<file path="src/rtl/hazard_ctrl_if.sv">
// Hazard controller bundle: pipeline-stage register fields and control bits
// going in, stall/flush/forward selects coming back out.
interface hazard_ctrl_if;
  // Decode stage
  logic [4:0] RsD;
  logic [4:0] RtD;
  logic       BranchD;
  logic       Jump_RD;
  logic [3:0] MulOpD;
  logic [1:0] MTHILOD;
  logic [1:0] MFHILOD;
  // Execute stage
  logic [4:0] RsE;
  logic [4:0] RtE;
  logic [4:0] WriteRegE;
  logic       RegWriteE;
  logic       MemtoRegE;
  logic       cpztoRegE;
  logic [3:0] MulOpE;
  // Memory stage
  logic [4:0] WriteRegM;
  logic       RegWriteM;
  logic       MemtoRegM;
  logic       cpztoRegM;
  // Writeback stage
  logic [4:0] WriteRegW;
  logic       RegWriteW;
  // Exception / eret redirect
  logic       ExcFlush;
  // Controller outputs
  logic       StallF;
  logic       StallD;
  logic       FlushD;
  logic       FlushE;
  logic       FlushM;
  logic       ForwardAD;
  logic       ForwardBD;
  logic [1:0] ForwardAE;
  logic [1:0] ForwardBE;
  logic       MDBusy;

  // Pipeline datapath side: supplies stage state, consumes controls
  modport master (
    output RsD, RtD, BranchD, Jump_RD, MulOpD, MTHILOD, MFHILOD,
    output RsE, RtE, WriteRegE, RegWriteE, MemtoRegE, cpztoRegE, MulOpE,
    output WriteRegM, RegWriteM, MemtoRegM, cpztoRegM,
    output WriteRegW, RegWriteW, ExcFlush,
    input  StallF, StallD, FlushD, FlushE, FlushM,
    input  ForwardAD, ForwardBD, ForwardAE, ForwardBE, MDBusy
  );

  // Hazard controller side
  modport slave (
    input  RsD, RtD, BranchD, Jump_RD, MulOpD, MTHILOD, MFHILOD,
    input  RsE, RtE, WriteRegE, RegWriteE, MemtoRegE, cpztoRegE, MulOpE,
    input  WriteRegM, RegWriteM, MemtoRegM, cpztoRegM,
    input  WriteRegW, RegWriteW, ExcFlush,
    output StallF, StallD, FlushD, FlushE, FlushM,
    output ForwardAD, ForwardBD, ForwardAE, ForwardBE, MDBusy
  );
endinterface

</file>
<file path="src/rtl/hazard_ctrl.sv">
// Five-stage pipeline hazard controller: load-use, branch-operand and
// HI/LO interlocks, exception flushes, operand forwarding selects, and the
// multiply/divide busy counter.
module hazard_ctrl #(
  parameter int unsigned MULT_CYCLES = 5,
  parameter int unsigned DIV_CYCLES  = 10
) (
  input  logic         clk,
  input  logic         reset,
  hazard_ctrl_if.slave hz
);

  localparam logic [3:0] MULT_LOAD = 4'(MULT_CYCLES);
  localparam logic [3:0] DIV_LOAD  = 4'(DIV_CYCLES);

  logic [3:0] count_q;
  logic [3:0] count_d;

  logic start_e;
  logic start_is_div;
  logic md_busy;
  logic md_use_d;
  logic md_stall;
  logic load_stall;
  logic branch_stall;
  logic stall;

  // Destination-field hits; register 0 never counts as a producer.
  logic e_hits_rs_d, e_hits_rt_d;
  logic m_hits_rs_d, m_hits_rt_d;
  logic m_hits_rs_e, m_hits_rt_e;
  logic w_hits_rs_e, w_hits_rt_e;

  assign e_hits_rs_d = (hz.WriteRegE != 5'd0) && (hz.WriteRegE == hz.RsD);
  assign e_hits_rt_d = (hz.WriteRegE != 5'd0) && (hz.WriteRegE == hz.RtD);
  assign m_hits_rs_d = (hz.WriteRegM != 5'd0) && (hz.WriteRegM == hz.RsD);
  assign m_hits_rt_d = (hz.WriteRegM != 5'd0) && (hz.WriteRegM == hz.RtD);
  assign m_hits_rs_e = (hz.WriteRegM != 5'd0) && (hz.WriteRegM == hz.RsE);
  assign m_hits_rt_e = (hz.WriteRegM != 5'd0) && (hz.WriteRegM == hz.RtE);
  assign w_hits_rs_e = (hz.WriteRegW != 5'd0) && (hz.WriteRegW == hz.RsE);
  assign w_hits_rt_e = (hz.WriteRegW != 5'd0) && (hz.WriteRegW == hz.RtE);

  // Opcodes 1-2 start a multiply, 3-4 a divide; other nonzero codes only use HI/LO.
  assign start_e      = (hz.MulOpE >= 4'd1) && (hz.MulOpE <= 4'd4);
  assign start_is_div = (hz.MulOpE >= 4'd3);
  assign md_busy      = (count_q != 4'd0);

  // Busy counter next state: exceptions may not launch a new operation.
  always_comb begin
    // NOTE: assigning a default first keeps every path driven, so no latch is inferred.
    count_d = count_q;
    if (hz.ExcFlush) begin
      if (md_busy) count_d = count_q - 4'd1;
    end else if (start_e && !md_busy) begin
      count_d = start_is_div ? DIV_LOAD : MULT_LOAD;
    end else if (md_busy) begin
      count_d = count_q - 4'd1;
    end
  end

  // Busy counter register; reset aborts any in-flight window immediately.
  always_ff @(posedge clk or negedge reset) begin
    // NOTE: non-blocking assignment so every flop samples pre-edge values.
    if (!reset) count_q <= 4'd0;
    else        count_q <= count_d;
  end

  // Stall and flush decisions from the current stage contents.
  always_comb begin
    md_use_d   = (hz.MulOpD != 4'd0) || (hz.MTHILOD != 2'd0) || (hz.MFHILOD != 2'd0);
    md_stall   = md_use_d && (md_busy || start_e);
    load_stall = (hz.MemtoRegE || hz.cpztoRegE) && (e_hits_rs_d || e_hits_rt_d);

    // jr/jalr only read rs; branches compare rs and rt in decode.
    branch_stall = (hz.BranchD || hz.Jump_RD) &&
                   ((hz.RegWriteE && (e_hits_rs_d || (hz.BranchD && e_hits_rt_d))) ||
                    ((hz.MemtoRegM || hz.cpztoRegM) &&
                     (m_hits_rs_d || (hz.BranchD && m_hits_rt_d))));

    stall     = md_stall || load_stall || branch_stall;
    hz.StallF = stall && !hz.ExcFlush;
    hz.StallD = stall && !hz.ExcFlush;
    hz.FlushE = stall || hz.ExcFlush;
    hz.FlushD = hz.ExcFlush;
    hz.FlushM = hz.ExcFlush;
  end

  // Forwarding selects: M has priority over W in execute; decode only takes ALU results from M.
  always_comb begin
    hz.ForwardAE = 2'd0;
    hz.ForwardBE = 2'd0;
    if (hz.RegWriteM && m_hits_rs_e)      hz.ForwardAE = 2'd2;
    else if (hz.RegWriteW && w_hits_rs_e) hz.ForwardAE = 2'd1;
    if (hz.RegWriteM && m_hits_rt_e)      hz.ForwardBE = 2'd2;
    else if (hz.RegWriteW && w_hits_rt_e) hz.ForwardBE = 2'd1;
    hz.ForwardAD = hz.RegWriteM && !hz.MemtoRegM && !hz.cpztoRegM && m_hits_rs_d;
    hz.ForwardBD = hz.RegWriteM && !hz.MemtoRegM && !hz.cpztoRegM && m_hits_rt_d;
  end

  assign hz.MDBusy = md_busy;

endmodule

</file>
<file path="src/flat_wrapper.sv">
// flat-port wrapper written by rule: the top's interface ports become plain ports
module hazard_ctrl_flat 
#(
  parameter int unsigned MULT_CYCLES = 5,
  parameter int unsigned DIV_CYCLES  = 10
)
  (clk, reset, hz_RsD, hz_RtD, hz_BranchD, hz_Jump_RD, hz_MulOpD, hz_MTHILOD, hz_MFHILOD, hz_RsE, hz_RtE, hz_WriteRegE, hz_RegWriteE, hz_MemtoRegE, hz_cpztoRegE, hz_MulOpE, hz_WriteRegM, hz_RegWriteM, hz_MemtoRegM, hz_cpztoRegM, hz_WriteRegW, hz_RegWriteW, hz_ExcFlush, hz_StallF, hz_StallD, hz_FlushD, hz_FlushE, hz_FlushM, hz_ForwardAD, hz_ForwardBD, hz_ForwardAE, hz_ForwardBE, hz_MDBusy);
  hazard_ctrl_if hz_i ();
  input  logic clk;
  input  logic reset;
  input wire logic [$bits(hz_i.RsD)-1:0] hz_RsD;
  input wire logic [$bits(hz_i.RtD)-1:0] hz_RtD;
  input wire logic [$bits(hz_i.BranchD)-1:0] hz_BranchD;
  input wire logic [$bits(hz_i.Jump_RD)-1:0] hz_Jump_RD;
  input wire logic [$bits(hz_i.MulOpD)-1:0] hz_MulOpD;
  input wire logic [$bits(hz_i.MTHILOD)-1:0] hz_MTHILOD;
  input wire logic [$bits(hz_i.MFHILOD)-1:0] hz_MFHILOD;
  input wire logic [$bits(hz_i.RsE)-1:0] hz_RsE;
  input wire logic [$bits(hz_i.RtE)-1:0] hz_RtE;
  input wire logic [$bits(hz_i.WriteRegE)-1:0] hz_WriteRegE;
  input wire logic [$bits(hz_i.RegWriteE)-1:0] hz_RegWriteE;
  input wire logic [$bits(hz_i.MemtoRegE)-1:0] hz_MemtoRegE;
  input wire logic [$bits(hz_i.cpztoRegE)-1:0] hz_cpztoRegE;
  input wire logic [$bits(hz_i.MulOpE)-1:0] hz_MulOpE;
  input wire logic [$bits(hz_i.WriteRegM)-1:0] hz_WriteRegM;
  input wire logic [$bits(hz_i.RegWriteM)-1:0] hz_RegWriteM;
  input wire logic [$bits(hz_i.MemtoRegM)-1:0] hz_MemtoRegM;
  input wire logic [$bits(hz_i.cpztoRegM)-1:0] hz_cpztoRegM;
  input wire logic [$bits(hz_i.WriteRegW)-1:0] hz_WriteRegW;
  input wire logic [$bits(hz_i.RegWriteW)-1:0] hz_RegWriteW;
  input wire logic [$bits(hz_i.ExcFlush)-1:0] hz_ExcFlush;
  output wire logic [$bits(hz_i.StallF)-1:0] hz_StallF;
  output wire logic [$bits(hz_i.StallD)-1:0] hz_StallD;
  output wire logic [$bits(hz_i.FlushD)-1:0] hz_FlushD;
  output wire logic [$bits(hz_i.FlushE)-1:0] hz_FlushE;
  output wire logic [$bits(hz_i.FlushM)-1:0] hz_FlushM;
  output wire logic [$bits(hz_i.ForwardAD)-1:0] hz_ForwardAD;
  output wire logic [$bits(hz_i.ForwardBD)-1:0] hz_ForwardBD;
  output wire logic [$bits(hz_i.ForwardAE)-1:0] hz_ForwardAE;
  output wire logic [$bits(hz_i.ForwardBE)-1:0] hz_ForwardBE;
  output wire logic [$bits(hz_i.MDBusy)-1:0] hz_MDBusy;
  assign hz_i.RsD = hz_RsD;
  assign hz_i.RtD = hz_RtD;
  assign hz_i.BranchD = hz_BranchD;
  assign hz_i.Jump_RD = hz_Jump_RD;
  assign hz_i.MulOpD = hz_MulOpD;
  assign hz_i.MTHILOD = hz_MTHILOD;
  assign hz_i.MFHILOD = hz_MFHILOD;
  assign hz_i.RsE = hz_RsE;
  assign hz_i.RtE = hz_RtE;
  assign hz_i.WriteRegE = hz_WriteRegE;
  assign hz_i.RegWriteE = hz_RegWriteE;
  assign hz_i.MemtoRegE = hz_MemtoRegE;
  assign hz_i.cpztoRegE = hz_cpztoRegE;
  assign hz_i.MulOpE = hz_MulOpE;
  assign hz_i.WriteRegM = hz_WriteRegM;
  assign hz_i.RegWriteM = hz_RegWriteM;
  assign hz_i.MemtoRegM = hz_MemtoRegM;
  assign hz_i.cpztoRegM = hz_cpztoRegM;
  assign hz_i.WriteRegW = hz_WriteRegW;
  assign hz_i.RegWriteW = hz_RegWriteW;
  assign hz_i.ExcFlush = hz_ExcFlush;
  assign hz_StallF = hz_i.StallF;
  assign hz_StallD = hz_i.StallD;
  assign hz_FlushD = hz_i.FlushD;
  assign hz_FlushE = hz_i.FlushE;
  assign hz_FlushM = hz_i.FlushM;
  assign hz_ForwardAD = hz_i.ForwardAD;
  assign hz_ForwardBD = hz_i.ForwardBD;
  assign hz_ForwardAE = hz_i.ForwardAE;
  assign hz_ForwardBE = hz_i.ForwardBE;
  assign hz_MDBusy = hz_i.MDBusy;
  hazard_ctrl #(.MULT_CYCLES(MULT_CYCLES), .DIV_CYCLES(DIV_CYCLES)) u_core (.clk(clk), .reset(reset), .hz(hz_i));
endmodule
</file>
<file path="config.mk">
export PLATFORM = ihp-sg13g2
export DESIGN_NAME = hazard_ctrl_flat
export DESIGN_NICKNAME = d
export VERILOG_FILES = /design/src/rtl/hazard_ctrl_if.sv /design/src/rtl/hazard_ctrl.sv /design/src/flat_wrapper.sv
export SDC_FILE = /design/constraint.sdc
export NUM_CORES = 1
export LEC_CHECK = 0
export BUFFER_PORTS_ARGS = -buffer_cell sg13g2_buf_2
export CELL_PAD_IN_SITES_DETAIL_PLACEMENT = 0
export CELL_PAD_IN_SITES_GLOBAL_PLACEMENT = 2
export CORE_ASPECT_RATIO = 0.7
export CORE_MARGIN = 18
export CORE_UTILIZATION = 23
export CTS_BUF_LIST = sg13g2_buf_8
export CTS_CLUSTER_SIZE = 5
export DETAILED_ROUTE_END_ITERATION = 12
export HOLD_SLACK_MARGIN = 0.12
export PLACE_DENSITY = 0.79
export SYNTH_ARGS = -nofsm -noshare
export SYNTH_HDL_FRONTEND = slang
export SYNTH_SLANG_ARGS = --single-unit
</file>
<file path="constraint.sdc">
create_clock -name clk -period 1.5 [get_ports clk]
set_clock_uncertainty 0.2 [all_clocks]
set_input_delay 0.3 -clock clk [delete_from_list [all_inputs] [get_ports clk]]
set_output_delay 0.3 -clock clk [all_outputs]
set_load 0.01 [all_outputs]
</file>
<file path="ihp-sg13g2_excerpts/config.mk">
# Excerpt of ihp-sg13g2/config.mk
# The design's config.mk overrides what is set with ?=.
export DONT_USE_CELLS += \
sg13g2_lgcp_1 \
sg13g2_sighold \
sg13g2_slgcp_1 \
sg13g2_dfrbp_2
export IO_PLACER_V ?= Metal2
export IO_PLACER_H ?= Metal3
export MIN_ROUTING_LAYER    ?= Metal2
export MAX_ROUTING_LAYER    ?= Metal5
</file>
<file path="ihp-sg13g2_excerpts/tech.lef">
# Excerpt of ihp-sg13g2/lef/sg13g2_tech.lef
LAYER Metal2
  TYPE ROUTING ;
  DIRECTION VERTICAL ;
  PITCH 0.48 ;
  WIDTH 0.20 ;
END Metal2
LAYER Metal3
  TYPE ROUTING ;
  DIRECTION HORIZONTAL ;
  PITCH 0.42 ;
  WIDTH 0.20 ;
END Metal3
LAYER Metal4
  TYPE ROUTING ;
  DIRECTION VERTICAL ;
  PITCH 0.48 ;
  WIDTH 0.20 ;
END Metal4
LAYER Metal5
  TYPE ROUTING ;
  DIRECTION HORIZONTAL ;
  PITCH 0.42 ;
  WIDTH 0.20 ;
END Metal5
# Excerpt of ihp-sg13g2/lef/sg13g2_stdcell.lef
SITE CoreSite
  CLASS CORE ;
  SIZE 0.48 BY 3.78 ;
END CoreSite
</file>
<file path="ihp-sg13g2_excerpts/setRC.tcl">
# Excerpt of ihp-sg13g2/setRC.tcl
# kohm/um and pF/um, for estimates until the routed wires are extracted.
set_layer_rc -layer Metal2 -resistance 2.53519E-03 -capacitance 1.69121E-04
set_layer_rc -layer Metal3 -resistance 1.54329E-03 -capacitance 1.82832E-04
set_layer_rc -layer Metal4 -resistance 6.31424E-04 -capacitance 1.66454E-04
set_layer_rc -layer Metal5 -resistance 6.84051E-04 -capacitance 8.57431E-05
set_wire_rc -signal -resistance 2.07259E-03 -capacitance 1.73072E-04
set_wire_rc -clock -resistance 2.48603E-03 -capacitance 1.44812E-04
</file>
<file path="ihp-sg13g2_excerpts/cells.lib">
/* Parts of the Liberty data used for synthesis and timing (excerpt, values as in the source).
   Cells: for some kinds of gate, the type with the most total area after synthesis of run 1. It
   also covers part of the worst setup path after layout of run 1. Some of that path's arcs have
   their delay table, with only the index points near the path's slews and loads. Where several
   tables fit an arc's edges, the slowest sets its delay; tables that set no delay on this path are
   left out. Everything else is left out. */
/* ihp-sg13g2/lib/sg13g2_stdcell_typ_1p20V_25C.lib */
library (sg13g2_stdcell_typ_1p20V_25C) {
  delay_model : table_lookup;
  capacitive_load_unit (1,pf);
  leakage_power_unit : "1pW";
  time_unit : "1ns";
  voltage_unit : "1V";
  input_threshold_pct_fall : 50;
  input_threshold_pct_rise : 50;
  nom_temperature : 25;
  nom_voltage : 1.2;
  output_threshold_pct_fall : 50;
  output_threshold_pct_rise : 50;
  slew_lower_threshold_pct_fall : 20;
  slew_lower_threshold_pct_rise : 20;
  slew_upper_threshold_pct_fall : 80;
  slew_upper_threshold_pct_rise : 80;
  operating_conditions (sg13g2_stdcell_typ_1p20V_25C) {
    process : 1;
    temperature : 25;
    voltage : 1.2;
  }
  lu_table_template (TIMING_DELAY_7x7ds1) {
    variable_1 : input_net_transition;
    variable_2 : total_output_net_capacitance;
  }
  cell (sg13g2_a22oi_1) {
    area : 10.8486;
    pin (Y) {
      direction : "output";
      function : "!((A1*A2)+(B1*B2))";
      timing () {
        related_pin : "A1";
        timing_sense : negative_unate;
        timing_type : combinational;
        when : "(A2 * B1)";
        cell_rise (TIMING_DELAY_7x7ds1) {
          index_1 ("0.0186, 0.0966");
          index_2 ("0.001, 0.0234");
          values ( \
            "0.0540753, 0.18555", \
            "0.082028, 0.218856" \
          );
        }
      }
    }
    pin (A1) {
      direction : "input";
      capacitance : 0.00310361;
      rise_capacitance : 0.00308057;
      fall_capacitance : 0.00312665;
    }
    pin (A2) {
      direction : "input";
      capacitance : 0.00309569;
      rise_capacitance : 0.00314706;
      fall_capacitance : 0.00304433;
    }
    pin (B1) {
      direction : "input";
      capacitance : 0.00303787;
      rise_capacitance : 0.00317505;
      fall_capacitance : 0.0029007;
    }
    pin (B2) {
      direction : "input";
      capacitance : 0.00301539;
      rise_capacitance : 0.00307879;
      fall_capacitance : 0.002952;
    }
  }
  cell (sg13g2_buf_1) {
    area : 7.2576;
    pin (X) {
      direction : "output";
      function : "A";
      timing () {
        related_pin : "A";
        timing_sense : positive_unate;
        timing_type : combinational;
        cell_rise (TIMING_DELAY_7x7ds1) {
          index_1 ("0.0186, 0.0966, 0.174");
          index_2 ("0.001, 0.0234");
          values ( \
            "0.0497009, 0.115315", \
            "0.0829743, 0.149228", \
            "0.103788, 0.170779" \
          );
        }
      }
    }
    pin (A) {
      direction : "input";
      capacitance : 0.00226339;
      rise_capacitance : 0.00229273;
      fall_capacitance : 0.00223405;
    }
  }
  cell (sg13g2_buf_16) {
    area : 45.36;
    pin (X) {
      direction : "output";
      function : "A";
      timing () {
        related_pin : "A";
        timing_sense : positive_unate;
        timing_type : combinational;
        cell_rise (TIMING_DELAY_7x7ds1) {
          index_1 ("0.0186, 0.0966");
          index_2 ("0.001, 0.3744");
          values ( \
            "0.0559696, 0.129942", \
            "0.09361, 0.168776" \
          );
        }
      }
    }
    pin (A) {
      direction : "input";
      capacitance : 0.0170499;
      rise_capacitance : 0.0173358;
      fall_capacitance : 0.016764;
    }
  }
  cell (sg13g2_dfrbpq_1) {
    area : 48.9888;
    cell_leakage_power : 510.516;
    pin (Q) {
      direction : "output";
      function : "IQ";
    }
    pin (CLK) {
      direction : "input";
      capacitance : 0.00276968;
      rise_capacitance : 0.00296935;
      fall_capacitance : 0.00253673;
    }
    pin (D) {
      direction : "input";
      capacitance : 0.00141962;
      rise_capacitance : 0.00140953;
      fall_capacitance : 0.00142972;
    }
    pin (RESET_B) {
      direction : "input";
      capacitance : 0.00508666;
      rise_capacitance : 0.00509659;
      fall_capacitance : 0.00507838;
    }
    ff (IQ,IQN) {
      clear : "RESET_B'";
      clocked_on : "CLK";
      next_state : "D";
    }
  }
  cell (sg13g2_nor2_2) {
    area : 10.8864;
    pin (Y) {
      direction : "output";
      function : "!(A+B)";
      timing () {
        related_pin : "A";
        timing_sense : negative_unate;
        timing_type : combinational;
        cell_fall (TIMING_DELAY_7x7ds1) {
          index_1 ("0.0966, 0.174");
          index_2 ("0.001, 0.0234, 0.039");
          values ( \
            "0.0488899, 0.091966, 0.11369", \
            "0.0630889, 0.119788, 0.147083" \
          );
        }
      }
    }
    pin (A) {
      direction : "input";
      capacitance : 0.00580332;
      rise_capacitance : 0.0057576;
      fall_capacitance : 0.00584904;
    }
    pin (B) {
      direction : "input";
      capacitance : 0.00560432;
      rise_capacitance : 0.00575112;
      fall_capacitance : 0.00545751;
    }
  }
  cell (sg13g2_nor3_1) {
    area : 9.072;
    pin (Y) {
      direction : "output";
      function : "!(A+B+C)";
      timing () {
        related_pin : "C";
        timing_sense : negative_unate;
        timing_type : combinational;
        cell_fall (TIMING_DELAY_7x7ds1) {
          index_1 ("0.0186, 0.0966");
          index_2 ("0.001, 0.0234");
          values ( \
            "0.0238641, 0.073307", \
            "0.0474234, 0.119443" \
          );
        }
      }
    }
    pin (A) {
      direction : "input";
      capacitance : 0.00301098;
      rise_capacitance : 0.00297013;
      fall_capacitance : 0.00305182;
    }
    pin (B) {
      direction : "input";
      capacitance : 0.00302226;
      rise_capacitance : 0.00301265;
      fall_capacitance : 0.00303188;
    }
    pin (C) {
      direction : "input";
      capacitance : 0.00289876;
      rise_capacitance : 0.00297618;
      fall_capacitance : 0.00282134;
    }
  }
  cell (sg13g2_nor4_1) {
    area : 10.8864;
    cell_leakage_power : 99.7618;
    pin (Y) {
      direction : "output";
      function : "!(A+B+C+D)";
    }
    pin (A) {
      direction : "input";
      capacitance : 0.00298675;
      rise_capacitance : 0.0029524;
      fall_capacitance : 0.00302109;
    }
    pin (B) {
      direction : "input";
      capacitance : 0.003003;
      rise_capacitance : 0.00299387;
      fall_capacitance : 0.00301212;
    }
    pin (C) {
      direction : "input";
      capacitance : 0.00297233;
      rise_capacitance : 0.00298617;
      fall_capacitance : 0.00295848;
    }
    pin (D) {
      direction : "input";
      capacitance : 0.00283259;
      rise_capacitance : 0.00292446;
      fall_capacitance : 0.00274073;
    }
  }
  cell (sg13g2_o21ai_1) {
    area : 9.072;
    cell_leakage_power : 126.64;
    pin (Y) {
      direction : "output";
      function : "!((A1+A2)*B1)";
    }
    pin (A1) {
      direction : "input";
      capacitance : 0.00337155;
      rise_capacitance : 0.00346418;
      fall_capacitance : 0.00327892;
    }
    pin (A2) {
      direction : "input";
      capacitance : 0.0033406;
      rise_capacitance : 0.00352754;
      fall_capacitance : 0.00315366;
    }
    pin (B1) {
      direction : "input";
      capacitance : 0.00320963;
      rise_capacitance : 0.00329962;
      fall_capacitance : 0.00311964;
    }
  }
  cell (sg13g2_or3_1) {
    area : 12.7008;
    cell_leakage_power : 121.923;
    pin (X) {
      direction : "output";
      function : "(A+B+C)";
      timing () {
        related_pin : "B";
        timing_sense : positive_unate;
        timing_type : combinational;
        cell_fall (TIMING_DELAY_7x7ds1) {
          index_1 ("0.0186, 0.0966, 0.174");
          index_2 ("0.001, 0.0234, 0.039");
          values ( \
            "0.128107, 0.203094, 0.240933", \
            "0.156272, 0.231527, 0.269774", \
            "0.177169, 0.254006, 0.292505" \
          );
        }
      }
    }
    pin (A) {
      direction : "input";
      capacitance : 0.00259423;
      rise_capacitance : 0.00260481;
      fall_capacitance : 0.00258366;
    }
    pin (B) {
      direction : "input";
      capacitance : 0.00252763;
      rise_capacitance : 0.00256438;
      fall_capacitance : 0.00249088;
    }
    pin (C) {
      direction : "input";
      capacitance : 0.00240308;
      rise_capacitance : 0.00249939;
      fall_capacitance : 0.00230678;
    }
  }
  cell (sg13g2_xor2_1) {
    area : 14.5152;
    cell_leakage_power : 184.817;
    pin (X) {
      direction : "output";
      function : "(A^B)";
      timing () {
        related_pin : "A";
        timing_sense : positive_unate;
        timing_type : combinational;
        when : "!B";
        cell_rise (TIMING_DELAY_7x7ds1) {
          index_1 ("0.0186, 0.0966, 0.174");
          index_2 ("0.001, 0.0234");
          values ( \
            "0.0718354, 0.20564", \
            "0.108702, 0.241829", \
            "0.133612, 0.266107" \
          );
        }
      }
    }
    pin (A) {
      direction : "input";
      capacitance : 0.00574527;
      rise_capacitance : 0.00581365;
      fall_capacitance : 0.00567688;
    }
    pin (B) {
      direction : "input";
      capacitance : 0.00513561;
      rise_capacitance : 0.00521677;
      fall_capacitance : 0.00505445;
    }
  }
}
</file>
---- The excerpt's cells in the synthesized netlist of run 1 ----
cells by type
  cell                           number  total area (um2)
  xor2_1                         34      493.5
  dfrbpq_1                       4       196.0
  nor4_1                         9       98.0
  nor3_1                         8       72.6
  or3_1                          5       63.5
  o21ai_1                        6       54.4
  a22oi_1                        3       32.5
  buf_1                          3       21.8
  types not in the excerpt (17)  48      491.7
  all cells                      120     1,524.0

---- Worst setup path after layout of run 1, arc by arc ----
With extracted wires. A load is pins plus wire; the timer also models wire resistance, so a delay can differ from the table's value at that load.
launch
  kind .................................... input port to output port
  input arrival ........................... 0.3000 ns
arc by arc
  cell     timing arc  edge in and out  input wire delay (ns)  input slew (ns)  fanout  load capacitance (pF)  cell delay (ns)  arrival at the output (ns)
  buf_16   A -> X      rise -> rise     0.0004                 0.0008           4       0.0206                 0.0512           0.3516
  buf_1    A -> X      rise -> rise     0.0001                 0.0182           1       0.0061                 0.0644           0.4161
  xor2_1   A -> X      rise -> rise     0.0000                 0.0337           1       0.0137                 0.1546           0.5707
  nor2_2   A -> Y      rise -> fall     0.0003                 0.1363           2       0.0108                 0.0780           0.6490
  a22oi_1  A1 -> Y     fall -> rise     0.0002                 0.0486           2       0.0082                 0.1075           0.7567
  buf_1    A -> X      rise -> rise     0.0001                 0.1064           1       0.0039                 0.0941           0.8509
  nor3_1   C -> Y      rise -> fall     0.0000                 0.0289           1       0.0034                 0.0326           0.8835
  or3_1    B -> X      fall -> fall     0.0000                 0.0348           2       0.0090                 0.1608           1.0444
  buf_2    A -> X      fall -> fall     0.0001                 0.0509           1       0.0150                 0.0949           1.1394
at the end point
  arrival time ............................ 1.1396 ns
  required time ........................... 1.0000 ns
  setup slack ............................. -0.1396 ns

==> results of run 1 <==
[metrics by stage]
stage	power [W]	TNS [ps]	area (µm²)
2_1_floorplan	0.000437	0	1520
3_3_place_gp	0.000587	-1100	2370
3_5_place_dp	0.000597	-1160	2370
4_1_cts	0.000837	-356	2850
5_1_grt	0.000918	-1580	3040
6_report	0.000860	-995	3040
[cell families after synthesis]
kind of cell / count (synthesis) / share of synthesized area, %
and+or+nand+nor: 56 / 36.6
buffers and inverters: 7 / 3.45
DFF: 4 / 12.9
xor gates and xnor gates: 41 / 39.1
AOI/OAI and AO/OA: 12 / 8.09
[power breakdown]
group	internal (W)	switching [W]
Clock	0.000146	0.0000351
Sequential	0.000209	0.0000271
Combinational	0.000250	0.000193
Total	0.000605	0.000255
[worst max-delay path: stages]
cell     delay [ps]
buf_16           50
buf_1            60
xor2_1          150
nor2_2           80
a22oi_1         110
buf_1            90
nor3_1           30
or3_1           160
buf_2            90
[routing by layer]
layer | track usage [%] | vias to the layer above
Metal4 | 0.240 | 0
Metal1 | - | 645
Metal5 | 0 | -
Metal2 | 16.0 | 557
Metal3 | 8.71 | 33
[how the worst max path moves through the flow]
stage	end	cells past startpoint	startpoint
detailed placement	hz_ForwardAE[0]	7	hz_WriteRegM[3]
finish	hz_StallD	9	hz_WriteRegM[0]
global placement	hz_ForwardBE[0]	7	hz_WriteRegM[3]
global route	hz_FlushE	9	hz_WriteRegM[0]
CTS	hz_FlushE	9	hz_RsD[0]
floorplan	hz_StallF	6	hz_WriteRegE[1]
[what timing repair did]
action | in CTS | in global routing
hold buffers | 0 | 0
gates resized for setup | 37 | 14
setup endpoints to repair | 9 | 9
pin swaps | 19 | 8
setup buffers | 4 | 8
endpoints found under the hold margin | 0 | 0
[final cells by class]
| cell class | count | area share (%) |
|---|---|---|
| timing repair buffer | 110 | 44.9 |
| clock buffer | 3 | 2.33 |
| sequential | 4 | 6.46 |
| inverter | 3 | 0.538 |
| multi-input combinational | 109 | 45.8 |
[synthesized netlist by cell type (all sizes together)]
master	instances
a21o	1
a21oi	1
a221oi	1
a22oi	3
and2	2
and3	1
and4	2
buf	4
dfrbpq	4
inv	3
nand2	5
nand2b	4
nand3	3
nand3b	1
nor2	9
nor2b	2
nor3	8
nor4	9
o21ai	6
or2	1
or3	5
or4	4
xnor2	7
xor2	34
==> impl_metrics.env, run 1 <==
export IMPL_routabilityCongestion=0.572
export IMPL_p_leak_nw=232
export IMPL_top_layer_used="Metal4"
export IMPL_reg2reg_setup_slack_ps=250
export IMPL_io_buffers=70
export IMPL_crit_required_ps=1000
export IMPL_cts_root_buf="buf_8"
export IMPL_antenna_found_initial=0
export IMPL_grt_pass1_wl_um=9260
export IMPL_taps=0
export IMPL_grt_overflow=0
export IMPL_wl_um=6380
export IMPL_largest_reg_flops=4
export IMPL_cp_arrival_ps=1140
export IMPL_drtIter0Drc=46
export IMPL_min_from="u_core.count_q[3]"
export IMPL_viasPerCell=5.39
export IMPL_wl_per_cell_um=27.9
export IMPL_crit_fanout=4
export IMPL_ys_warnings_count=1
export IMPL_final_util_pct=48.7
export IMPL_fmaxAchievable_mhz=610
export IMPL_worst_pin_slew_ps=179
export IMPL_die_area_mm2=0.0139
export IMPL_maxSlewViolCount=0
export IMPL_violations="negative setup slack"
export IMPL_dr_wl_metal4_um=171
export IMPL_grt_use_total_pct=6.00
export IMPL_hpwlAfterDp_um=4970
export IMPL_drive_above_1_share_pct=42.4
export IMPL_drc_errors=0
export IMPL_start_kind="input pin"
export IMPL_p_per_area_mw_per_mm2=283
export IMPL_r2r_end="u_core.count_q[3]"
export IMPL_hold_violations=0
export IMPL_period_minus_slack_ps=1640
export IMPL_syn_instance_count=120
export IMPL_setup_viol=9
export IMPL_seqCellArea_um2=196
export IMPL_synthToLayoutAreaGrowth_pct=99.2
export IMPL_rows=17
export IMPL_multi_input_area_mm2=0.00139
export IMPL_synth_top_area_cell="xor2_1"
export IMPL_wl_metal3_um=2350
export IMPL_drv_fanout=0
export IMPL_r2r_cells=5
export IMPL_post_route_period_util_pct=109
export IMPL_yosysSeqAreaShare_pct=12.9
export IMPL_reg_top3="u_core.count_q x4"
export IMPL_synth_area_per_cell_um2=12.7
export IMPL_grt_max_degree=8
export IMPL_io_pins=71
export IMPL_fp_dieW_um=133
export IMPL_endpoint_kind="output port"
export IMPL_min_to="u_core.count_q[3]"
export IMPL_antenna_cells=0
export IMPL_worstHoldPathType="reg -> reg"
export IMPL_fin_cells=229
export IMPL_coreArea_mm2=0.00623
export IMPL_wl_metal2_um=3860
export IMPL_final_cell_mix="buf_2 (56), xor2_1 (34), buf_1 (31), buf_8 (22), nor2_1 (8)"
export IMPL_critPathKind="in -> out"
export IMPL_start_util_pct=24.5
export IMPL_top_register="u_core.count_q"
export IMPL_synth_seq_cells=4
export IMPL_slew_headroom_pct=92.9
export IMPL_netlist_area_mm2=0.00152
export IMPL_synth_area_leaders="xor2_1 (32%), dfrbpq_1 (13%), xnor2_1 (6.7%)"
export IMPL_preCtsSetupSlack_ps=-165
export IMPL_clk_pin_slew_ps=20
export IMPL_via_count=1235
export IMPL_n_fill_cell=355
export IMPL_die_h_um=104
export IMPL_dp_cells=219
export IMPL_cts_num_sinks=4
export IMPL_rsz0062_at_grt="yes"
export IMPL_whs_ps=143
export IMPL_vdd_drop_max_mv=4.11
export IMPL_fin_ws_ps=-140
export IMPL_drt_pass1_iterations=4
export IMPL_crit_reg2reg_launch="u_core.count_q[0]"
export IMPL_final_common_cell="buf_2"
export IMPL_cts_max_path_buffers=2
export IMPL_status="finished, violations left"
export IMPL_synth_cell_types=25
export IMPL_synth_top_area_share_pct=32.4
export IMPL_antenna_left=0
export IMPL_maxCapViolations=0
export IMPL_finalNetCount=290
export IMPL_syn_nets=179
export IMPL_hold_path_depth=1
export IMPL_htreeDepth=1
export IMPL_clk_latency_ps=120
export IMPL_numCtsBuffers=3
export IMPL_tritoncts="built"
export IMPL_first_global_vias=1369
Note: power is estimated with default switching activity, not from simulation.
==> run 2: changes to the inputs <==
--- a/config.mk
+++ b/config.mk
@@ -5,6 +5,7 @@
 export SDC_FILE = /design/constraint.sdc
 export NUM_CORES = 1
 export LEC_CHECK = 0
+export ABC_AREA = 1
 export BUFFER_PORTS_ARGS = -buffer_cell sg13g2_buf_2
 export CELL_PAD_IN_SITES_DETAIL_PLACEMENT = 0
 export CELL_PAD_IN_SITES_GLOBAL_PLACEMENT = 2
==> run 2 against run 1 <==
  * The flow still finishes with violations (negative setup slack)
  * Design area shrank 1.7%
  * Final cell count grew 7.9%
  * Die area grew 6.3%
  * Critical path depth grew 2
  * Sequential share of layout area grew 0.11 points
  * Largest cell class unchanged
==> impl_metrics.env, run 2 <==
export IMPL_dp_cells=244
export IMPL_synth_seq_cells=4
export IMPL_period_minus_slack_ps=1560
export IMPL_syn_nets=212
export IMPL_io_pins=71
export IMPL_hold_violations=0
export IMPL_worst_pin_slew_ps=147
export IMPL_ys_warnings_count=1
export IMPL_largest_reg_flops=4
export IMPL_drv_fanout=0
export IMPL_synth_top_area_share_pct=17.4
export IMPL_n_fill_cell=446
export IMPL_cp_arrival_ps=1060
export IMPL_critPathKind="in -> out"
export IMPL_cts_max_path_buffers=2
export IMPL_p_per_area_mw_per_mm2=281
export IMPL_final_cell_mix="buf_2 (52), buf_1 (21), nand2_1 (20), xnor2_1 (20), buf_8 (20)"
export IMPL_final_common_cell="buf_2"
export IMPL_antenna_found_initial=0
export IMPL_htreeDepth=1
export IMPL_numCtsBuffers=3
export IMPL_yosysSeqAreaShare_pct=11.8
export IMPL_hpwlAfterDp_um=4920
export IMPL_whs_ps=122
export IMPL_synthToLayoutAreaGrowth_pct=79.3
export IMPL_synth_cell_types=24
export IMPL_violations="negative setup slack"
export IMPL_grt_overflow=0
export IMPL_reg_top3="u_core.count_q x4"
export IMPL_finalNetCount=308
export IMPL_setup_viol=5
export IMPL_wl_um=5540
export IMPL_clk_pin_slew_ps=20
export IMPL_syn_instance_count=153
export IMPL_synthTopCellsByCount="nand2_1 (25), xnor2_1 (20), inv_1 (15)"
export IMPL_clk_latency_ps=120
export IMPL_die_h_um=107
export IMPL_synth_most_common_cell="nand2_1"
export IMPL_rsz0062_at_grt="yes"
export IMPL_placed_area_mm2=0.00246
export IMPL_first_global_vias=1364
export IMPL_drtIter0Drc=31
export IMPL_synth_area_leaders="xnor2_1 (17%), dfrbpq_1 (12%), nand2_1 (11%)"
export IMPL_synth_top_area_cell="xnor2_1"
export IMPL_slew_headroom_pct=94.2
export IMPL_endpoint_kind="output port"
export IMPL_tritoncts="built"
export IMPL_grt_use_total_pct=4.96
export IMPL_die_area_mm2=0.0148
export IMPL_routabilityCongestion=0.562
export IMPL_start_kind="input pin"
export IMPL_design_area_mm2=0.00298
export IMPL_taps=0
export IMPL_coreArea_mm2=0.00689
export IMPL_antenna_left=0
export IMPL_top_register="u_core.count_q"
export IMPL_maxCapViolations=0
export IMPL_fp_dieW_um=138
export IMPL_post_route_period_util_pct=104
export IMPL_grt_max_degree=7
export IMPL_fmaxAchievable_mhz=641
export IMPL_netlist_area_mm2=0.00166
export IMPL_rows=18
export IMPL_vdd_drop_max_mv=6.48
export IMPL_worstHoldPathType="reg -> reg"
export IMPL_hold_buffers=0
export IMPL_crit_fanout=2
export IMPL_io_buffers=70
export IMPL_drc_errors=0
export IMPL_fin_cells=247
export IMPL_synth_flop_cell="dfrbpq_1"
export IMPL_p_leak_nw=268
export IMPL_synth_area_per_cell_um2=10.9
export IMPL_drt_pass1_iterations=4
export IMPL_start_util_pct=24.1
export IMPL_antenna_cells=0
export IMPL_cts_root_buf="buf_8"
export IMPL_grt_pass1_wl_um=8090
export IMPL_via_count=1203
export IMPL_fin_ws_ps=-59.4
export IMPL_wl_per_cell_um=22.4
export IMPL_drive_above_1_share_pct=46.6
export IMPL_maxSlewViolCount=0
export IMPL_viasPerCell=4.87
export IMPL_status="finished, violations left"
export IMPL_crit_required_ps=1000
export IMPL_cts_num_sinks=4
[run 2: cell types whose count changed in the layout (fill, tap and decap cells not counted), moves of 4 or more]
cell / before / now
inv_1: 3 / 15
buf_1: 31 / 21
nand3_1: 3 / 7
xnor2_1: 7 / 20
nor2_2: 1 / 11
buf_2: 56 / 52
nand2_1: 3 / 20
nand2_2: 2 / 12
xor2_1: 34 / 9
or3_1: 5 / 0
or4_1: 4 / 0
[run 2: final timing paths]
kind	slack, ps	endpoint	startpoint	depth (start not counted)
worst max-delay path	-60	hz_StallD	hz_RsD[4]	11
worst min-delay path	120	u_core.count_q[0]	u_core.count_q[0]	1
worst max register to register	360	u_core.count_q[0]	u_core.count_q[0]	8
worst min register to register	120	u_core.count_q[0]	u_core.count_q[0]	1
max in group asynchronous	900	u_core.count_q[3]	reset	1
min in group asynchronous	180	u_core.count_q[1]	reset	1
[run 2: area by class of cell]
cell class,instances,area [µm²],area share [%]
inverters,18,107,3.59
repair buffers,94,1180,39.4
flip-flops and latches,4,196,6.57
multi-input cells,128,1430,48.1
clock buffers,3,70.8,2.37
[run 2: logic make-up (layout without fill, tap and decap cells)]
family	Yosys count	after routing	synth area share, %
XOR/XNOR	29	29	25.3
AO/OA/AOI/OAI	16	16	9.48
flip-flops	4	4	11.8
buffers and inverters	21	115	7.53
AND/OR/NAND/NOR	83	83	45.9
[run 2: repair_timing]
item | CTS | global route
pin swaps | 22 | 20
resized for setup | 23 | 20
setup endpoints to repair | 7 | 6
hold endpoints to repair | 0 | 0
setup buffers | 1 | 0
[run 2: power breakdown]
part	internal (W)	switching (W)
clock network	0.000146	0.0000356
registers	0.000214	0.0000266
logic	0.000223	0.000193
total	0.000583	0.000255
[run 2: stage by stage]
step | setup slack, ps | power [W] | util (%) | TNS, ps
final | -59.4 | 0.000839 | 43.3 | -204
after global placement | -100 | 0.000604 | 35.8 | -402
after detailed placement | -115 | 0.000600 | 35.8 | -406
after CTS | -80.7 | 0.000814 | 40.3 | -229
after global routing | -119 | 0.000898 | 43.3 | -483
after floorplan | 51.7 | 0.000434 | - | 0
[run 2: layer usage]
layer / routed length (µm) / track usage [%] / up-vias / share of wire, %
Metal5: 0 / 0 / - / 0
Metal4: 13 / 0 / 0 / 0.23
Metal3: 2750 / 9.33 / 6 / 50
Metal2: 2780 / 10.7 / 511 / 50
Metal1: - / - / 686 / -
[run 2: critical path, stage by stage]
cell     delay [ps]
buf_16           60
xnor2_1          90
nand2_2          80
nor2_2           60
nand2_2          60
nand2_2          50
nand3_1          80
nand2_2          50
nand2_2          50
a21oi_2          70
buf_2           100
==> run 3: changes to the inputs <==
--- a/config.mk
+++ b/config.mk
@@ -16,7 +16,7 @@
 export CTS_CLUSTER_SIZE = 5
 export DETAILED_ROUTE_END_ITERATION = 12
 export HOLD_SLACK_MARGIN = 0.12
-export PLACE_DENSITY = 0.79
+export PLACE_DENSITY = 0.8
 export SYNTH_ARGS = -nofsm -noshare
 export SYNTH_HDL_FRONTEND = slang
 export SYNTH_SLANG_ARGS = --single-unit
==> run 3 against run 2 <==
  * Design area is 3.3% higher
  * Worst setup slack hardly changed
  * Sequential power hardly changed
  * The run still ends with negative setup slack unresolved
  * Hold slack better by 1.2 ps
  * Core utilization is 1.4 points higher
==> impl_metrics.env, run 3 (synthesis results as in run 2) <==
export IMPL_hpwlAfterDp_um=4790
export IMPL_crit_top_cell="nand2_2"
export IMPL_p_sw_w=0.000257
export IMPL_reg_top3="u_core.count_q x4"
export IMPL_drive_above_1_share_pct=47.0
export IMPL_status="finished, violations left"
export IMPL_endpoint_kind="output port"
export IMPL_p_per_area_mw_per_mm2=275
export IMPL_maxCapViolations=0
export IMPL_antenna_left=0
export IMPL_worstHoldPathType="reg -> reg"
export IMPL_taps=0
export IMPL_slowest_delay_ps=100
export IMPL_grt_use_total_pct=5.10
export IMPL_die_h_um=107
export IMPL_largest_reg_flops=4
export IMPL_final_common_cell="buf_2"
export IMPL_die_area_mm2=0.0148
export IMPL_grt_overflow=0
export IMPL_routabilityCongestion=0.552
export IMPL_violations="negative setup slack"
export IMPL_drtIter0Drc=34
export IMPL_n_fill_cell=446
export IMPL_hold_violations=0
export IMPL_cts_max_path_buffers=2
export IMPL_tritoncts="built"
export IMPL_slowest_stage="buf_2"
export IMPL_critPathKind="in -> out"
export IMPL_worst_path_buf_inv=2
export IMPL_crit_required_ps=1000
export IMPL_path_delay_family="simple AND/OR/NAND/NOR gates"
export IMPL_crit_fanout=2
export IMPL_synthToLayoutAreaGrowth_pct=85.2
export IMPL_io_buffers=70
export IMPL_start_util_pct=24.1
export IMPL_worst_pin_slew_ps=162
export IMPL_io_pins=71
export IMPL_grt_max_degree=6
export IMPL_wl_um=5500
export IMPL_combPwrFrac_pct=50.1
export IMPL_fin_ws_ps=-59.0
export IMPL_coreArea_mm2=0.00689
export IMPL_rows=18
export IMPL_swShare_pct=30.2
export IMPL_drt_pass1_iterations=4
export IMPL_fp_dieW_um=138
export IMPL_finalNetCount=312
export IMPL_design_area_mm2=0.00308
export IMPL_clk_latency_ps=120
export IMPL_cts_num_sinks=4
export IMPL_cp_arrival_ps=1060
export IMPL_viasPerCell=4.91
export IMPL_rsz0062_at_grt="yes"
export IMPL_grt_pass1_wl_um=8420
export IMPL_htreeDepth=1
export IMPL_fmaxAchievable_mhz=641
export IMPL_cp_cell_sequence="buf_2 -> xnor2_1 -> nand2_1 -> nor2b_2 -> nand2_2 -> nand2_1 -> nand3_1 -> nand2_2 -> nand2_2 -> a21oi_2 -> buf_2"
export IMPL_pwr_share_seq_pct=28.5
export IMPL_final_util_pct=44.7
export IMPL_internal_power_w=0.000592
export IMPL_reg2reg_setup_slack_ps=360
export IMPL_post_route_period_util_pct=104
export IMPL_clk_pin_slew_ps=20
export IMPL_antenna_found_initial=0
export IMPL_drc_errors=0
export IMPL_wl_per_cell_um=21.9
export IMPL_drv_fanout=0
export IMPL_maxSlewViolCount=0
export IMPL_numCtsBuffers=3
export IMPL_slew_headroom_pct=93.5
export IMPL_vdd_drop_max_mv=4.10
export IMPL_pwr_share_clk_pct=21.5
export IMPL_setup_viol=4
export IMPL_p_leak_nw=264
export IMPL_via_count=1233
export IMPL_antenna_cells=0
export IMPL_p_total_w=0.000849
export IMPL_preCtsSetupSlack_ps=-99.8
export IMPL_placed_area_mm2=0.00246
export IMPL_hold_buffers=0
export IMPL_start_kind="input pin"
export IMPL_period_minus_slack_ps=1560
export IMPL_first_global_vias=1396
export IMPL_cts_root_buf="buf_8"
export IMPL_final_cell_mix="buf_2 (53), buf_1 (25), nand2_1 (21), xnor2_1 (20), buf_8 (17)"
export IMPL_top_register="u_core.count_q"
[run 3: final cells by class]
cell class / instances / area (µm²) / area share [%]
clock buffers: 3 / 70.8 / 2.30
inverters: 18 / 112 / 3.65
multi-input cells: 128 / 1440 / 46.6
flip-flops and latches: 4 / 196 / 6.36
repair buffers: 98 / 1260 / 41.0
[run 3: final timing paths]
check,cells past startpoint,endpoint,start
max,11,hz_StallD,hz_RsD[1]
min,2,u_core.count_q[2],u_core.count_q[2]
max reg2reg,8,u_core.count_q[0],u_core.count_q[0]
min reg2reg,2,u_core.count_q[2],u_core.count_q[2]
max in group asynchronous,1,u_core.count_q[0],reset
min in group asynchronous,1,u_core.count_q[1],reset
[run 3: worst register-to-register path, stage delays in order, from the launching register on]
cell	delay (ps)
dfrbpq_1	210
nor2_2	80
nand2_1	80
nor2_2	70
buf_1	90
inv_2	50
nor3_2	100
nand2b_1	90
o21ai_1	50
[run 3: metrics by stage]
| stage | hold slack [ps] | instances | setup TNS [ps] |
|---|---|---|---|
| after floorplan | 97.1 | 153 | 0 |
| after global placement | 122 | 245 | -407 |
| after detailed placement | 121 | 245 | -437 |
| after CTS | 126 | 251 | -189 |
| after global routing | 149 | 251 | -531 |
| final | 123 | 251 | -173 |
[run 3: layer usage]
metal | routed length [µm] | vias to the layer above | track usage [%]
Metal2 | 2750 | 521 | 12.2
Metal4 | 205 | 0 | 0
Metal3 | 2540 | 19 | 8.74
Metal1 | - | 693 | -
Metal5 | 0 | - | 0
[run 3: timing repair]
| item | in CTS | in global routing |
|---|---|---|
| pin swaps | 25 | 17 |
| setup buffers | 3 | 0 |
| setup endpoints to repair | 7 | 8 |
| gates resized for setup | 34 | 16 |
[run 3: power groups by stage]
stage	combinational [W]	clock, W	sequential, W
floorplan	0.000200	0	0.000234
CTS	0.000413	0.000184	0.000242
detailed placement	0.000358	0	0.000243
global placement	0.000361	0	0.000241
finish	0.000425	0.000182	0.000241
global route	0.000471	0.000189	0.000248
